## config.mk

```make
export PLATFORM = ihp-sg13g2
export DESIGN_NAME = ncl_adder_pipe_stage
export DESIGN_NICKNAME = d
export VERILOG_FILES = /design/src/rtl/ncl_adder_pipe_stage.sv
export SDC_FILE = /design/constraint.sdc
export NUM_CORES = 1
export LEC_CHECK = 0
export ABC_AREA = 1
export ABC_CLOCK_PERIOD_IN_PS = 1200
export BUFFER_PORTS_ARGS = -buffer_cell sg13g2_buf_2
export CELL_PAD_IN_SITES_DETAIL_PLACEMENT = 0
export CELL_PAD_IN_SITES_GLOBAL_PLACEMENT = 1
export CORE_MARGIN = 25
export CORE_UTILIZATION = 40
export CTS_CLUSTER_DIAMETER = 40
export CTS_CLUSTER_SIZE = 4
export DETAILED_ROUTE_END_ITERATION = 6
export PLACE_DENSITY = 0.84
export SLEW_MARGIN = 30
export SYNTH_ARGS = -nofsm -noshare
export SYNTH_HDL_FRONTEND = slang
export SYNTH_SLANG_ARGS = --single-unit
```

## constraint.sdc

```tcl
create_clock -name clk -period 1.2 [get_ports clk]
set_input_delay 0.18 -clock clk [delete_from_list [all_inputs] [get_ports clk]]
set_output_delay 0.18 -clock clk [all_outputs]
set_load 0.01 [all_outputs]
```

## src/rtl/ncl_adder_pipe_stage.sv

```systemverilog
// Dual-rail (NCL-style) adder/subtractor stage with a registered four-phase DATA/NULL handshake,
// a sticky invalid-encoding flag and a counter of accepted DATA wavefronts.
module ncl_adder_pipe_stage #(
  parameter int unsigned WIDTH = 4,
  parameter int unsigned CNT_W = 8
) (
  input  logic               clk,
  input  logic               rst,
  input  logic [2*WIDTH-1:0] a,
  input  logic [2*WIDTH-1:0] b,
  input  logic [1:0]         cin,
  input  logic [1:0]         sub,
  input  logic               ki,
  output logic               ko,
  output logic [2*WIDTH-1:0] s,
  output logic [1:0]         cout,
  output logic [1:0]         overflow,
  output logic               err,
  output logic [CNT_W-1:0]   wave_cnt
);

  localparam int unsigned NDIG  = 2 * WIDTH + 2;
  localparam int unsigned NRAIL = 2 * NDIG;
  localparam int unsigned RW    = WIDTH + 1;

  typedef enum logic {WAIT_DATA, DATA_OUT} state_t;

  state_t             state, state_nxt;
  logic               ko_nxt, err_nxt;
  logic [2*WIDTH-1:0] s_nxt;
  logic [1:0]         cout_nxt, ovf_nxt;
  logic [CNT_W-1:0]   cnt_nxt;

  logic [NRAIL-1:0]   rails;
  logic [NDIG-1:0]    dig_valid, dig_inv;
  logic               complete, all_null, any_inv;

  logic [WIDTH-1:0]   a_val, b_val, b_eff;
  logic               c_eff;
  logic [RW-1:0]      sum;
  logic               ovf_bit;
  logic [2*WIDTH-1:0] s_enc;

  assign rails = {sub, cin, b, a};

  // Per-digit classification of the whole input set
  for (genvar g = 0; g < NDIG; g++) begin : g_dig
    assign dig_valid[g] = rails[2*g+1] ^ rails[2*g];
    assign dig_inv[g]   = rails[2*g+1] & rails[2*g];
  end

  assign complete = &dig_valid;
  assign all_null = ~|rails;
  assign any_inv  = |dig_inv;

  for (genvar g = 0; g < WIDTH; g++) begin : g_val
    assign a_val[g]     = a[2*g+1];
    assign b_val[g]     = b[2*g+1];
    assign s_enc[2*g+1] = sum[g];
    assign s_enc[2*g]   = ~sum[g];
  end

  // Subtract as A + ~B + (1 - c): cin becomes borrow-in
  assign b_eff   = sub[1] ? ~b_val : b_val;
  assign c_eff   = cin[1] ^ sub[1];
  assign sum     = {1'b0, a_val} + {1'b0, b_eff} + RW'(c_eff);
  assign ovf_bit = (a_val[WIDTH-1] == b_eff[WIDTH-1]) && (sum[WIDTH-1] != a_val[WIDTH-1]);

  // Next-state and next-output logic
  always_comb begin
    state_nxt = state;
    ko_nxt    = ko;
    s_nxt     = s;
    cout_nxt  = cout;
    ovf_nxt   = overflow;
    cnt_nxt   = wave_cnt;
    err_nxt   = err | any_inv;
    case (state)
      WAIT_DATA: begin
        if (complete && ki && !any_inv) begin
          state_nxt = DATA_OUT;
          ko_nxt    = 1'b0;
          s_nxt     = s_enc;
          cout_nxt  = {sum[WIDTH], ~sum[WIDTH]};
          ovf_nxt   = {ovf_bit, ~ovf_bit};
          cnt_nxt   = wave_cnt + CNT_W'(1);
        end
      end
      DATA_OUT: begin
        if (all_null && !ki) begin
          state_nxt = WAIT_DATA;
          ko_nxt    = 1'b1;
          s_nxt     = '0;
          cout_nxt  = 2'b00;
          ovf_nxt   = 2'b00;
        end
      end
      default: begin
        state_nxt = WAIT_DATA;
        ko_nxt    = 1'b1;
        s_nxt     = '0;
        cout_nxt  = 2'b00;
        ovf_nxt   = 2'b00;
      end
    endcase
  end

  always_ff @(posedge clk or posedge rst) begin
    if (rst) begin
      state    <= WAIT_DATA;
      ko       <= 1'b1;
      s        <= '0;
      cout     <= 2'b00;
      overflow <= 2'b00;
      err      <= 1'b0;
      wave_cnt <= '0;
    end else begin
      state    <= state_nxt;
      ko       <= ko_nxt;
      s        <= s_nxt;
      cout     <= cout_nxt;
      overflow <= ovf_nxt;
      err      <= err_nxt;
      wave_cnt <= cnt_nxt;
    end
  end

endmodule

```

==> impl_results.html, run 1 <==
<table>
<tr><th>Metric</th><th>Value</th></tr>
<tr><th colspan="2">Route</th></tr>
<tr><td>Routed wire length</td><td>4870 um</td></tr>
<tr><td>Per-cell via count in the routed design</td><td>5.10</td></tr>
<tr><td>Routed wire length on Metal4</td><td>43 um</td></tr>
<tr><td>Number of nets still failing antenna checks after routing</td><td>0</td></tr>
<tr><td>DRC marker count from the first detailed-route iteration</td><td>58</td></tr>
<tr><td>Post-route DRC violation count</td><td>0</td></tr>
<tr><td>Total Metal3 wirelength after detailed routing</td><td>2440 um</td></tr>
<tr><td>Pre-antenna DRT Iters</td><td>4</td></tr>
<tr><td>Overall via count from detail_route</td><td>1162</td></tr>
<tr><td>Post-detailed-route wirelength per cell</td><td>21.4 um</td></tr>
<tr><td>Routed Metal2 length</td><td>2390 um</td></tr>
<tr><th colspan="2">STA</th></tr>
<tr><td>Measured slew at the worst slew-check pin</td><td>233 ps</td></tr>
<tr><td>Max-fanout violation count</td><td>0</td></tr>
<tr><td>Final Slew Violations</td><td>0</td></tr>
<tr><td>Shortest clock period the worst path allows after layout</td><td>1080 ps</td></tr>
<tr><td>Layout Skew</td><td>1.71 ps</td></tr>
<tr><td>Final hold vios</td><td>0</td></tr>
<tr><td># setup viols final</td><td>0</td></tr>
<tr><td>Unrepaired setup endpoints after global routing</td><td>false</td></tr>
<tr><td>Highest Clock Rate</td><td>0.929 GHz</td></tr>
<tr><td>Max-Slew Margin vs Limit</td><td>90.7%</td></tr>
<tr><td>Final critical-path share of the clock period</td><td>89.7%</td></tr>
<tr><th colspan="2">Setup path</th></tr>
<tr><td>FF-to-FF Start</td><td>state</td></tr>
<tr><td>Endpoint kind of the worst setup timing path</td><td>flop</td></tr>
<tr><td>Arr. time, crit path</td><td>1150 ps</td></tr>
<tr><td>FF-to-FF End</td><td>s[2]</td></tr>
<tr><td>Critical Path RT</td><td>1270 ps</td></tr>
<tr><td>Slack of the worst reg-to-reg path</td><td>120 ps</td></tr>
<tr><td>Largest driver fanout on the critical path</td><td>6</td></tr>
<tr><td>Cell depth of the worst flop-to-flop path</td><td>8</td></tr>
<tr><td>Critical setup path kind</td><td>flop to flop</td></tr>
<tr><td>Startpoint class of the critical path</td><td>flop</td></tr>
<tr><th colspan="2">Pwr</th></tr>
<tr><td>Part of the power in registers</td><td>66.9%</td></tr>
<tr><td>Switching power</td><td>0.298 mW</td></tr>
<tr><td>Part of the power in the clock network</td><td>19.0%</td></tr>
<tr><td>Switching share of power</td><td>18.1%</td></tr>
<tr><td>Total design power</td><td>1.65 mW</td></tr>
<tr><td>Power Internal</td><td>1.35 mW</td></tr>
<tr><td>Maximum vdd drop</td><td>4.38 mV</td></tr>
<tr><td>Pwr/cell area</td><td>547 nW/um^2</td></tr>
<tr><td>Standby leakage power</td><td>189 nW</td></tr>
<tr><td>Part of the power in combinational logic</td><td>14.2%</td></tr>
<tr><th colspan="2">Synth</th></tr>
<tr><td>Sequential area share after synthesis</td><td>45.6%</td></tr>
<tr><td>Number of distinct library cell variants in the gate-level netlist after synthesis</td><td>25</td></tr>
<tr><td>Netlist Area Pre-Place</td><td>2470 sq um</td></tr>
<tr><td>YS warnings</td><td>1</td></tr>
<tr><td>Synthesized netlist net count</td><td>190</td></tr>
<tr><td>Synthesis-stage register bit count</td><td>23</td></tr>
<tr><td>Cell type with the largest total area after synthesis</td><td>sg13g2_dfrbpq_1</td></tr>
<tr><td>Syn_area_per_cell</td><td>14.8 sq um</td></tr>
<tr><td>Most used flip-flop cell after synthesis</td><td>sg13g2_dfrbpq_1</td></tr>
<tr><td>Share of Yosys cell area claimed by the top area cell type</td><td>45.6%</td></tr>
<tr><td>Synth area leaders</td><td>sg13g2_dfrbpq_1 46%, sg13g2_nand2_1 11%, sg13g2_nand3_1 5.9%</td></tr>
<tr><td>Leading cell type by number of instances after synthesis</td><td>sg13g2_nand2_1</td></tr>
<tr><td>Leading post-synthesis cells by instance count</td><td>38 x sg13g2_nand2_1, 23 x sg13g2_dfrbpq_1, 17 x sg13g2_inv_1, 16 x sg13g2_nand3_1, 11 x sg13g2_o21ai_1</td></tr>
<tr><td>Post-Synthesis Cells</td><td>167</td></tr>
<tr><th colspan="2">Layout</th></tr>
<tr><td>Layout cell share with drive strength beyond 1</td><td>27.6%</td></tr>
<tr><td>Fillers</td><td>368</td></tr>
<tr><td>Final instance area</td><td>3010 sq um</td></tr>
<tr><td>Layout overhead on the synthesized area</td><td>21.6%</td></tr>
<tr><td># diodes</td><td>0</td></tr>
<tr><td>Post-layout instance count excluding filler cells</td><td>228</td></tr>
<tr><td>Final-stage net count</td><td>252</td></tr>
<tr><th colspan="2">GRT</th></tr>
<tr><td>Vias in the first global route</td><td>1309</td></tr>
<tr><td>Pin count of the biggest net entering global routing</td><td>9</td></tr>
<tr><td>Global-route congestion overflow total</td><td>0</td></tr>
<tr><td>Global-route usage over all layers</td><td>4.30%</td></tr>
<tr><td>First-pass GRT wire length</td><td>7710 um</td></tr>
<tr><td>Antenna violations before repair</td><td>0</td></tr>
<tr><th colspan="2">CTS</th></tr>
<tr><td>H-tree Lvls</td><td>2</td></tr>
<tr><td>CTS root buffer</td><td>sg13g2_buf_4</td></tr>
<tr><td>CTS tree</td><td>built</td></tr>
<tr><td># resized after CTS</td><td>0</td></tr>
<tr><td>TritonCTS Buffers</td><td>5</td></tr>
<tr><td>Clock latency at the later pin of the worst-skew pair</td><td>190 ps</td></tr>
<tr><td>Post-CTS clock slew at the launch and capture registers of the worst setup and hold paths</td><td>40 ps</td></tr>
<tr><td>Clock sinks</td><td>23</td></tr>
<tr><td>Maximum buffer depth of the clock tree</td><td>2</td></tr>
<tr><th colspan="2">Floorplan</th></tr>
<tr><td>Die Y-Extent</td><td>129 um</td></tr>
<tr><td>Tapcells inserted</td><td>0</td></tr>
<tr><td>IO Count</td><td>45</td></tr>
<tr><td>Floorplan die width</td><td>129 um</td></tr>
<tr><td>Floorplan row count</td><td>20</td></tr>
<tr><td>Initial Utilization</td><td>42.1%</td></tr>
<tr><td>Total die area</td><td>16500 sq um</td></tr>
<tr><td>CORE AREA</td><td>5880 sq um</td></tr>
<tr><th colspan="2">Job</th></tr>
<tr><td>Number of max-cap violations</td><td>0</td></tr>
<tr><th colspan="2">Place</th></tr>
<tr><td>Half-perimeter wire length after detailed placement</td><td>4200 um</td></tr>
<tr><td>Area of placed instances</td><td>2920 sq um</td></tr>
<tr><td>Routability congestion estimate</td><td>0.529</td></tr>
<tr><td>Number of input and output port buffers inserted</td><td>44</td></tr>
<tr><td># placed instances</td><td>221</td></tr>
<tr><th colspan="2">Worst hold path</th></tr>
<tr><td>Hold Crit Class</td><td>input pin to asynchronous set/reset pin</td></tr>
<tr><th colspan="2">Run status</th></tr>
<tr><td>Run status</td><td>finished, final reports clean</td></tr>
</table>
-- what timing repair did --
action                                  4_1_cts  5_1_grt
setup buffers                                 0        1
endpoints found under the setup margin        0        6
hold buffers                                  0        0
-- logic make-up after synthesis --
kind of cell	share of synthesized area (%)
simple gates	29.6
flops	45.6
buf+inv	7.41
xor+xnor	10.6
compound gates	6.82
-- power by group through the flow --
| stage | clock, mW | combinational (mW) | sequential [mW] |
|---|---|---|---|
| 6_report | 0.312 | 0.233 | 1.10 |
| 5_1_grt | 0.348 | 0.263 | 1.10 |
| 4_1_cts | 0.323 | 0.238 | 1.10 |
| 3_5_place_dp | 0 | 0.237 | 1.11 |
| 3_3_place_gp | 0 | 0.236 | 1.11 |
| 2_1_floorplan | 0 | 0.139 | 1.12 |
-- worst max-delay path: stages (launching register included) --
cell             delay [ps]
sg13g2_dfrbpq_1         190
sg13g2_nand2b_1          90
sg13g2_nor4_1           190
sg13g2_nand3_1          100
sg13g2_buf_2            110
sg13g2_and2_1            80
sg13g2_buf_2            100
sg13g2_nand2_1           40
sg13g2_o21ai_1           40
-- through the flow --
stage	setup TNS, ps	utilization (%)	hold slack [ps]	worst slack [ps]
floorplan	0	-	291	168
CTS	0	51.0	242	82.7
global route	0	51.2	245	22.8
global placement	0	49.7	278	1.76
detailed placement	-81.3	49.7	285	-17.0
finish	0	51.2	237	124
-- worst max-delay path by stage --
stage	end	slack (ps)	startpoint
2_1_floorplan	cout[0]	170	sub[1]
3_3_place_gp	s[0]	2	a[7]
3_5_place_dp	s[0]	-20	a[7]
4_1_cts	s[2]	80	state
5_1_grt	wave_cnt[7]	20	state
6_report	s[2]	120	state
-- placed cells by master, fill, tap and decap left out, drive strengths merged --
cell type   n
dfrbpq     23
nand2b      6
a21oi       1
and2        2
nor4        4
inv        20
o21ai      11
nand2      42
nor2       10
a21o        2
buf        64
nand4       1
or2         3
xnor2       8
xor2       10
a221oi      2
nand3      16
nor2b       3
-- state kept, by name, summed over array words and instances, names as in the netlist --
name      flops
state         1
err           1
s             8
overflow      2
cout          2
ko            1
wave_cnt      8
-- metal layers --
layer   vias up  track usage (%)  share of wire, %
Metal5        -                0                 0
Metal4        0                0              0.88
Metal3        8             7.77                50
Metal2      480             9.57                49
Metal1      674                -                 -
-- layout make-up --
cell class	count	area, sq um	area share, %
Clock inverter	1	5.44	0.181
Inverter	19	107	3.56
Clock buffer	5	72.6	2.41
Timing Repair Buffer	59	533	17.7
Multi-Input combinational cell	121	1160	38.7
Sequential cell	23	1130	37.5
Power figures use the tool's default switching activity.
==> run 2, diff against run 1 <==
--- a/config.mk
+++ b/config.mk
@@ -15,7 +15,8 @@
 export CTS_CLUSTER_DIAMETER = 40
 export CTS_CLUSTER_SIZE = 4
 export DETAILED_ROUTE_END_ITERATION = 6
-export PLACE_DENSITY = 0.84
+export PLACE_DENSITY_LB_ADDON = 0.1
+export SETUP_SLACK_MARGIN = 0.3
 export SLEW_MARGIN = 30
 export SYNTH_ARGS = -nofsm -noshare
 export SYNTH_HDL_FRONTEND = slang
==> run 2 against run 1 <==
  * Clock power grew 3%
  * Flip-flop and latch count stayed put
  * Register-to-register slack improved by 50 ps
  * Non-clock buffer count rose by 9
  * Global-route usage rose by 0.52 points
  * Final cell count grew 3.9%
  * Critical path type is now input pin to flop
  * Largest cell class unchanged
==> impl_results.html, run 2 (synthesis results as in run 1) <==
<table>
<tr><th>Metric</th><th>Value</th></tr>
<tr><th colspan="2">Run status</th></tr>
<tr><td>Run status</td><td>finished, final reports clean</td></tr>
<tr><th colspan="2">STA</th></tr>
<tr><td>Unrepaired setup endpoints after global routing</td><td>true</td></tr>
<tr><td>Max-Slew Margin vs Limit</td><td>91.0% (+0.28 points)</td></tr>
<tr><td>Max-fanout violation count</td><td>0 (unchanged)</td></tr>
<tr><td>Total negative slack</td><td>0 ps (unchanged)</td></tr>
<tr><td>Final critical-path setup slack</td><td>176 ps (+51.9 ps)</td></tr>
<tr><td>Final Slew Violations</td><td>0 (unchanged)</td></tr>
<tr><td>Shortest clock period the worst path allows after layout</td><td>1020 ps (-51.9 ps)</td></tr>
<tr><td>Measured slew at the worst slew-check pin</td><td>226 ps (-7.11 ps)</td></tr>
<tr><td>Layout Skew</td><td>4.14 ps (+2.43 ps)</td></tr>
<tr><td>Final critical-path share of the clock period</td><td>85.3% (-4.3 points)</td></tr>
<tr><td># setup viols final</td><td>0 (unchanged)</td></tr>
<tr><td>Highest Clock Rate</td><td>0.976 GHz (+5.1%)</td></tr>
<tr><td>Final hold vios</td><td>0 (unchanged)</td></tr>
<tr><td>Hold slack final</td><td>292 ps (+54.9 ps)</td></tr>
<tr><th colspan="2">Route</th></tr>
<tr><td>Post-detailed-route wirelength per cell</td><td>22.6 um (+6.0%)</td></tr>
<tr><td>Total Metal3 wirelength after detailed routing</td><td>2160 um (-12%)</td></tr>
<tr><td>Routed wire length on Metal4</td><td>5 um (-88%)</td></tr>
<tr><td>DRC marker count from the first detailed-route iteration</td><td>40 (-31%)</td></tr>
<tr><td>Post-route DRC violation count</td><td>0 (unchanged)</td></tr>
<tr><td>Routed Metal2 length</td><td>3200 um (+34%)</td></tr>
<tr><td>Per-cell via count in the routed design</td><td>5.04 (-1.1%)</td></tr>
<tr><td>Number of nets still failing antenna checks after routing</td><td>0 (unchanged)</td></tr>
<tr><td>Overall via count from detail_route</td><td>1195 (+2.8%)</td></tr>
<tr><td>Pre-antenna DRT Iters</td><td>4 (unchanged)</td></tr>
<tr><td>Routed wire length</td><td>5370 um (+10%)</td></tr>
<tr><th colspan="2">Place</th></tr>
<tr><td>Number of input and output port buffers inserted</td><td>44 (unchanged)</td></tr>
<tr><td>Routability congestion estimate</td><td>0.519 (-1.9%)</td></tr>
<tr><td># placed instances</td><td>223 (+0.90%)</td></tr>
<tr><td>Half-perimeter wire length after detailed placement</td><td>4520 um (+7.7%)</td></tr>
<tr><td>Worst slack at placement</td><td>-20.3 ps (-3.28 ps)</td></tr>
<tr><th colspan="2">Setup path</th></tr>
<tr><td>Slack of the worst reg-to-reg path</td><td>180 ps (+50 ps)</td></tr>
<tr><td>Startpoint class of the critical path</td><td>input pin</td></tr>
<tr><td>Critical setup path kind</td><td>input pin to flop</td></tr>
<tr><td>Endpoint kind of the worst setup timing path</td><td>flop</td></tr>
<tr><td>Arr. time, crit path</td><td>1100 ps (-50 ps)</td></tr>
<tr><td>Largest driver fanout on the critical path</td><td>6 (unchanged)</td></tr>
<tr><td>Critical Path RT</td><td>1270 ps (about the same)</td></tr>
<tr><th colspan="2">GRT</th></tr>
<tr><td>Vias in the first global route</td><td>1333 (+1.8%)</td></tr>
<tr><td>First-pass GRT wire length</td><td>8560 um (+11%)</td></tr>
<tr><td>Pin count of the biggest net entering global routing</td><td>9 (unchanged)</td></tr>
<tr><td>Global-route congestion overflow total</td><td>0 (unchanged)</td></tr>
<tr><td>Antenna violations before repair</td><td>0 (unchanged)</td></tr>
<tr><td>Global-route usage over all layers</td><td>4.82% (+0.52 points)</td></tr>
<tr><th colspan="2">CTS</th></tr>
<tr><td>Clock sinks</td><td>23 (unchanged)</td></tr>
<tr><td>TritonCTS Buffers</td><td>5 (unchanged)</td></tr>
<tr><td>CTS root buffer</td><td>sg13g2_buf_4</td></tr>
<tr><td>Post-CTS clock slew at the launch and capture registers of the worst setup and hold paths</td><td>40 ps (about the same)</td></tr>
<tr><td>CTS tree</td><td>built</td></tr>
<tr><td>Maximum buffer depth of the clock tree</td><td>2 (unchanged)</td></tr>
<tr><td>Clock latency at the later pin of the worst-skew pair</td><td>190 ps (about the same)</td></tr>
<tr><td>H-tree Lvls</td><td>2 (unchanged)</td></tr>
<tr><td>Hold-fix buffer count after cts</td><td>0 (unchanged)</td></tr>
<tr><th colspan="2">Floorplan</th></tr>
<tr><td>Tapcells inserted</td><td>0 (unchanged)</td></tr>
<tr><td>Total die area</td><td>16500 sq um (unchanged)</td></tr>
<tr><td>Floorplan die width</td><td>129 um (unchanged)</td></tr>
<tr><td>CORE AREA</td><td>5880 sq um (unchanged)</td></tr>
<tr><td>Die Y-Extent</td><td>129 um (unchanged)</td></tr>
<tr><td>Initial Utilization</td><td>42.1% (unchanged)</td></tr>
<tr><td>Floorplan row count</td><td>20 (unchanged)</td></tr>
<tr><td>IO Count</td><td>45 (unchanged)</td></tr>
<tr><th colspan="2">Worst hold path</th></tr>
<tr><td>Hold Crit Class</td><td>flop to flop</td></tr>
<tr><th colspan="2">Job</th></tr>
<tr><td>Number of max-cap violations</td><td>0 (unchanged)</td></tr>
<tr><th colspan="2">Layout</th></tr>
<tr><td>Layout overhead on the synthesized area</td><td>31.3%</td></tr>
<tr><td># diodes</td><td>0 (unchanged)</td></tr>
<tr><td>Most frequent cells in the layout</td><td>45 x sg13g2_buf_2, 22 x sg13g2_nand2_1, 22 x sg13g2_dfrbpq_1</td></tr>
<tr><td>Layout cell share with drive strength beyond 1</td><td>36.3% (+8.7 points)</td></tr>
<tr><td>Most frequent standard cell in the layout excluding fill and tap cells</td><td>sg13g2_buf_2</td></tr>
<tr><td>Post-layout instance count excluding filler cells</td><td>237 (+3.9%)</td></tr>
<tr><td>Final-stage net count</td><td>261 (+3.6%)</td></tr>
<tr><td>Biggest registers after layout</td><td>s (8), wave_cnt (8)</td></tr>
<tr><th colspan="2">Pwr</th></tr>
<tr><td>Standby leakage power</td><td>176 nW (-7.0%)</td></tr>
<tr><td>Pwr/cell area</td><td>515 nW/um^2 (-5.8%)</td></tr>
<tr><td>Total design power</td><td>1.67 mW (+1.6%)</td></tr>
<tr><td>Maximum vdd drop</td><td>3.87 mV (-12%)</td></tr>
</table>
run 2: path summary, 6_finish.rpt:
kind,start,end,depth (start not counted)
worst max-delay path,sub[1],overflow[1],8
worst min-delay path,s[1],s[1],2
worst max register to register,state,wave_cnt[2],7
worst min register to register,s[1],s[1],2
max in group asynchronous,rst,wave_cnt[1],3
min in group asynchronous,rst,wave_cnt[7],2
run 2: worst max-delay path, cell delays in order:
cell	delay, ps
sg13g2_buf_2	100
sg13g2_buf_1	120
sg13g2_xor2_1	150
sg13g2_xor2_1	180
sg13g2_nand2_2	120
sg13g2_nand3_1	80
sg13g2_nand3_1	110
sg13g2_nand2_1	50
run 2: stage by stage:
step                      util, %  instance area [sq um]
after global routing         55.2                   3250
after CTS                    54.7                   3210
after floorplan                 -                   2550
after detailed placement     51.3                   3020
final                        55.2                   3250
after global placement       51.3                   3020
run 2: power by group:
part           switching [mW]  internal [mW]  total (mW)
sequential             0.0169           1.09        1.10
clock                   0.164          0.156       0.320
combinational           0.136          0.113       0.249
run 2: metal layers:
| metal | track usage [%] | part of all wire [%] | vias up |
|---|---|---|---|
| Metal1 | - | - | 691 |
| Metal2 | 12.7 | 60 | 500 |
| Metal3 | 7.19 | 40 | 4 |
| Metal4 | 0 | 0.093 | 0 |
| Metal5 | 0 | 0 | - |
run 2: what timing repair did:
item / 4_1_cts / 5_1_grt
setup buffers: 6 / 2
endpoints found under the setup margin: 22 / 22
hold endpoints to repair: 0 / 0
resized for setup: 12 / 5
pin swaps: 6 / 5
run 2: final cells by class:
class | instances | area (sq um)
Multi-Input combinational cell | 121 | 1250
Clock buffer | 5 | 72.6
Sequential cell | 23 | 1130
Timing Repair Buffer | 68 | 670
Clock inverter | 1 | 5.44
Fill cell | 366 | 2630
Inverter | 19 | 118
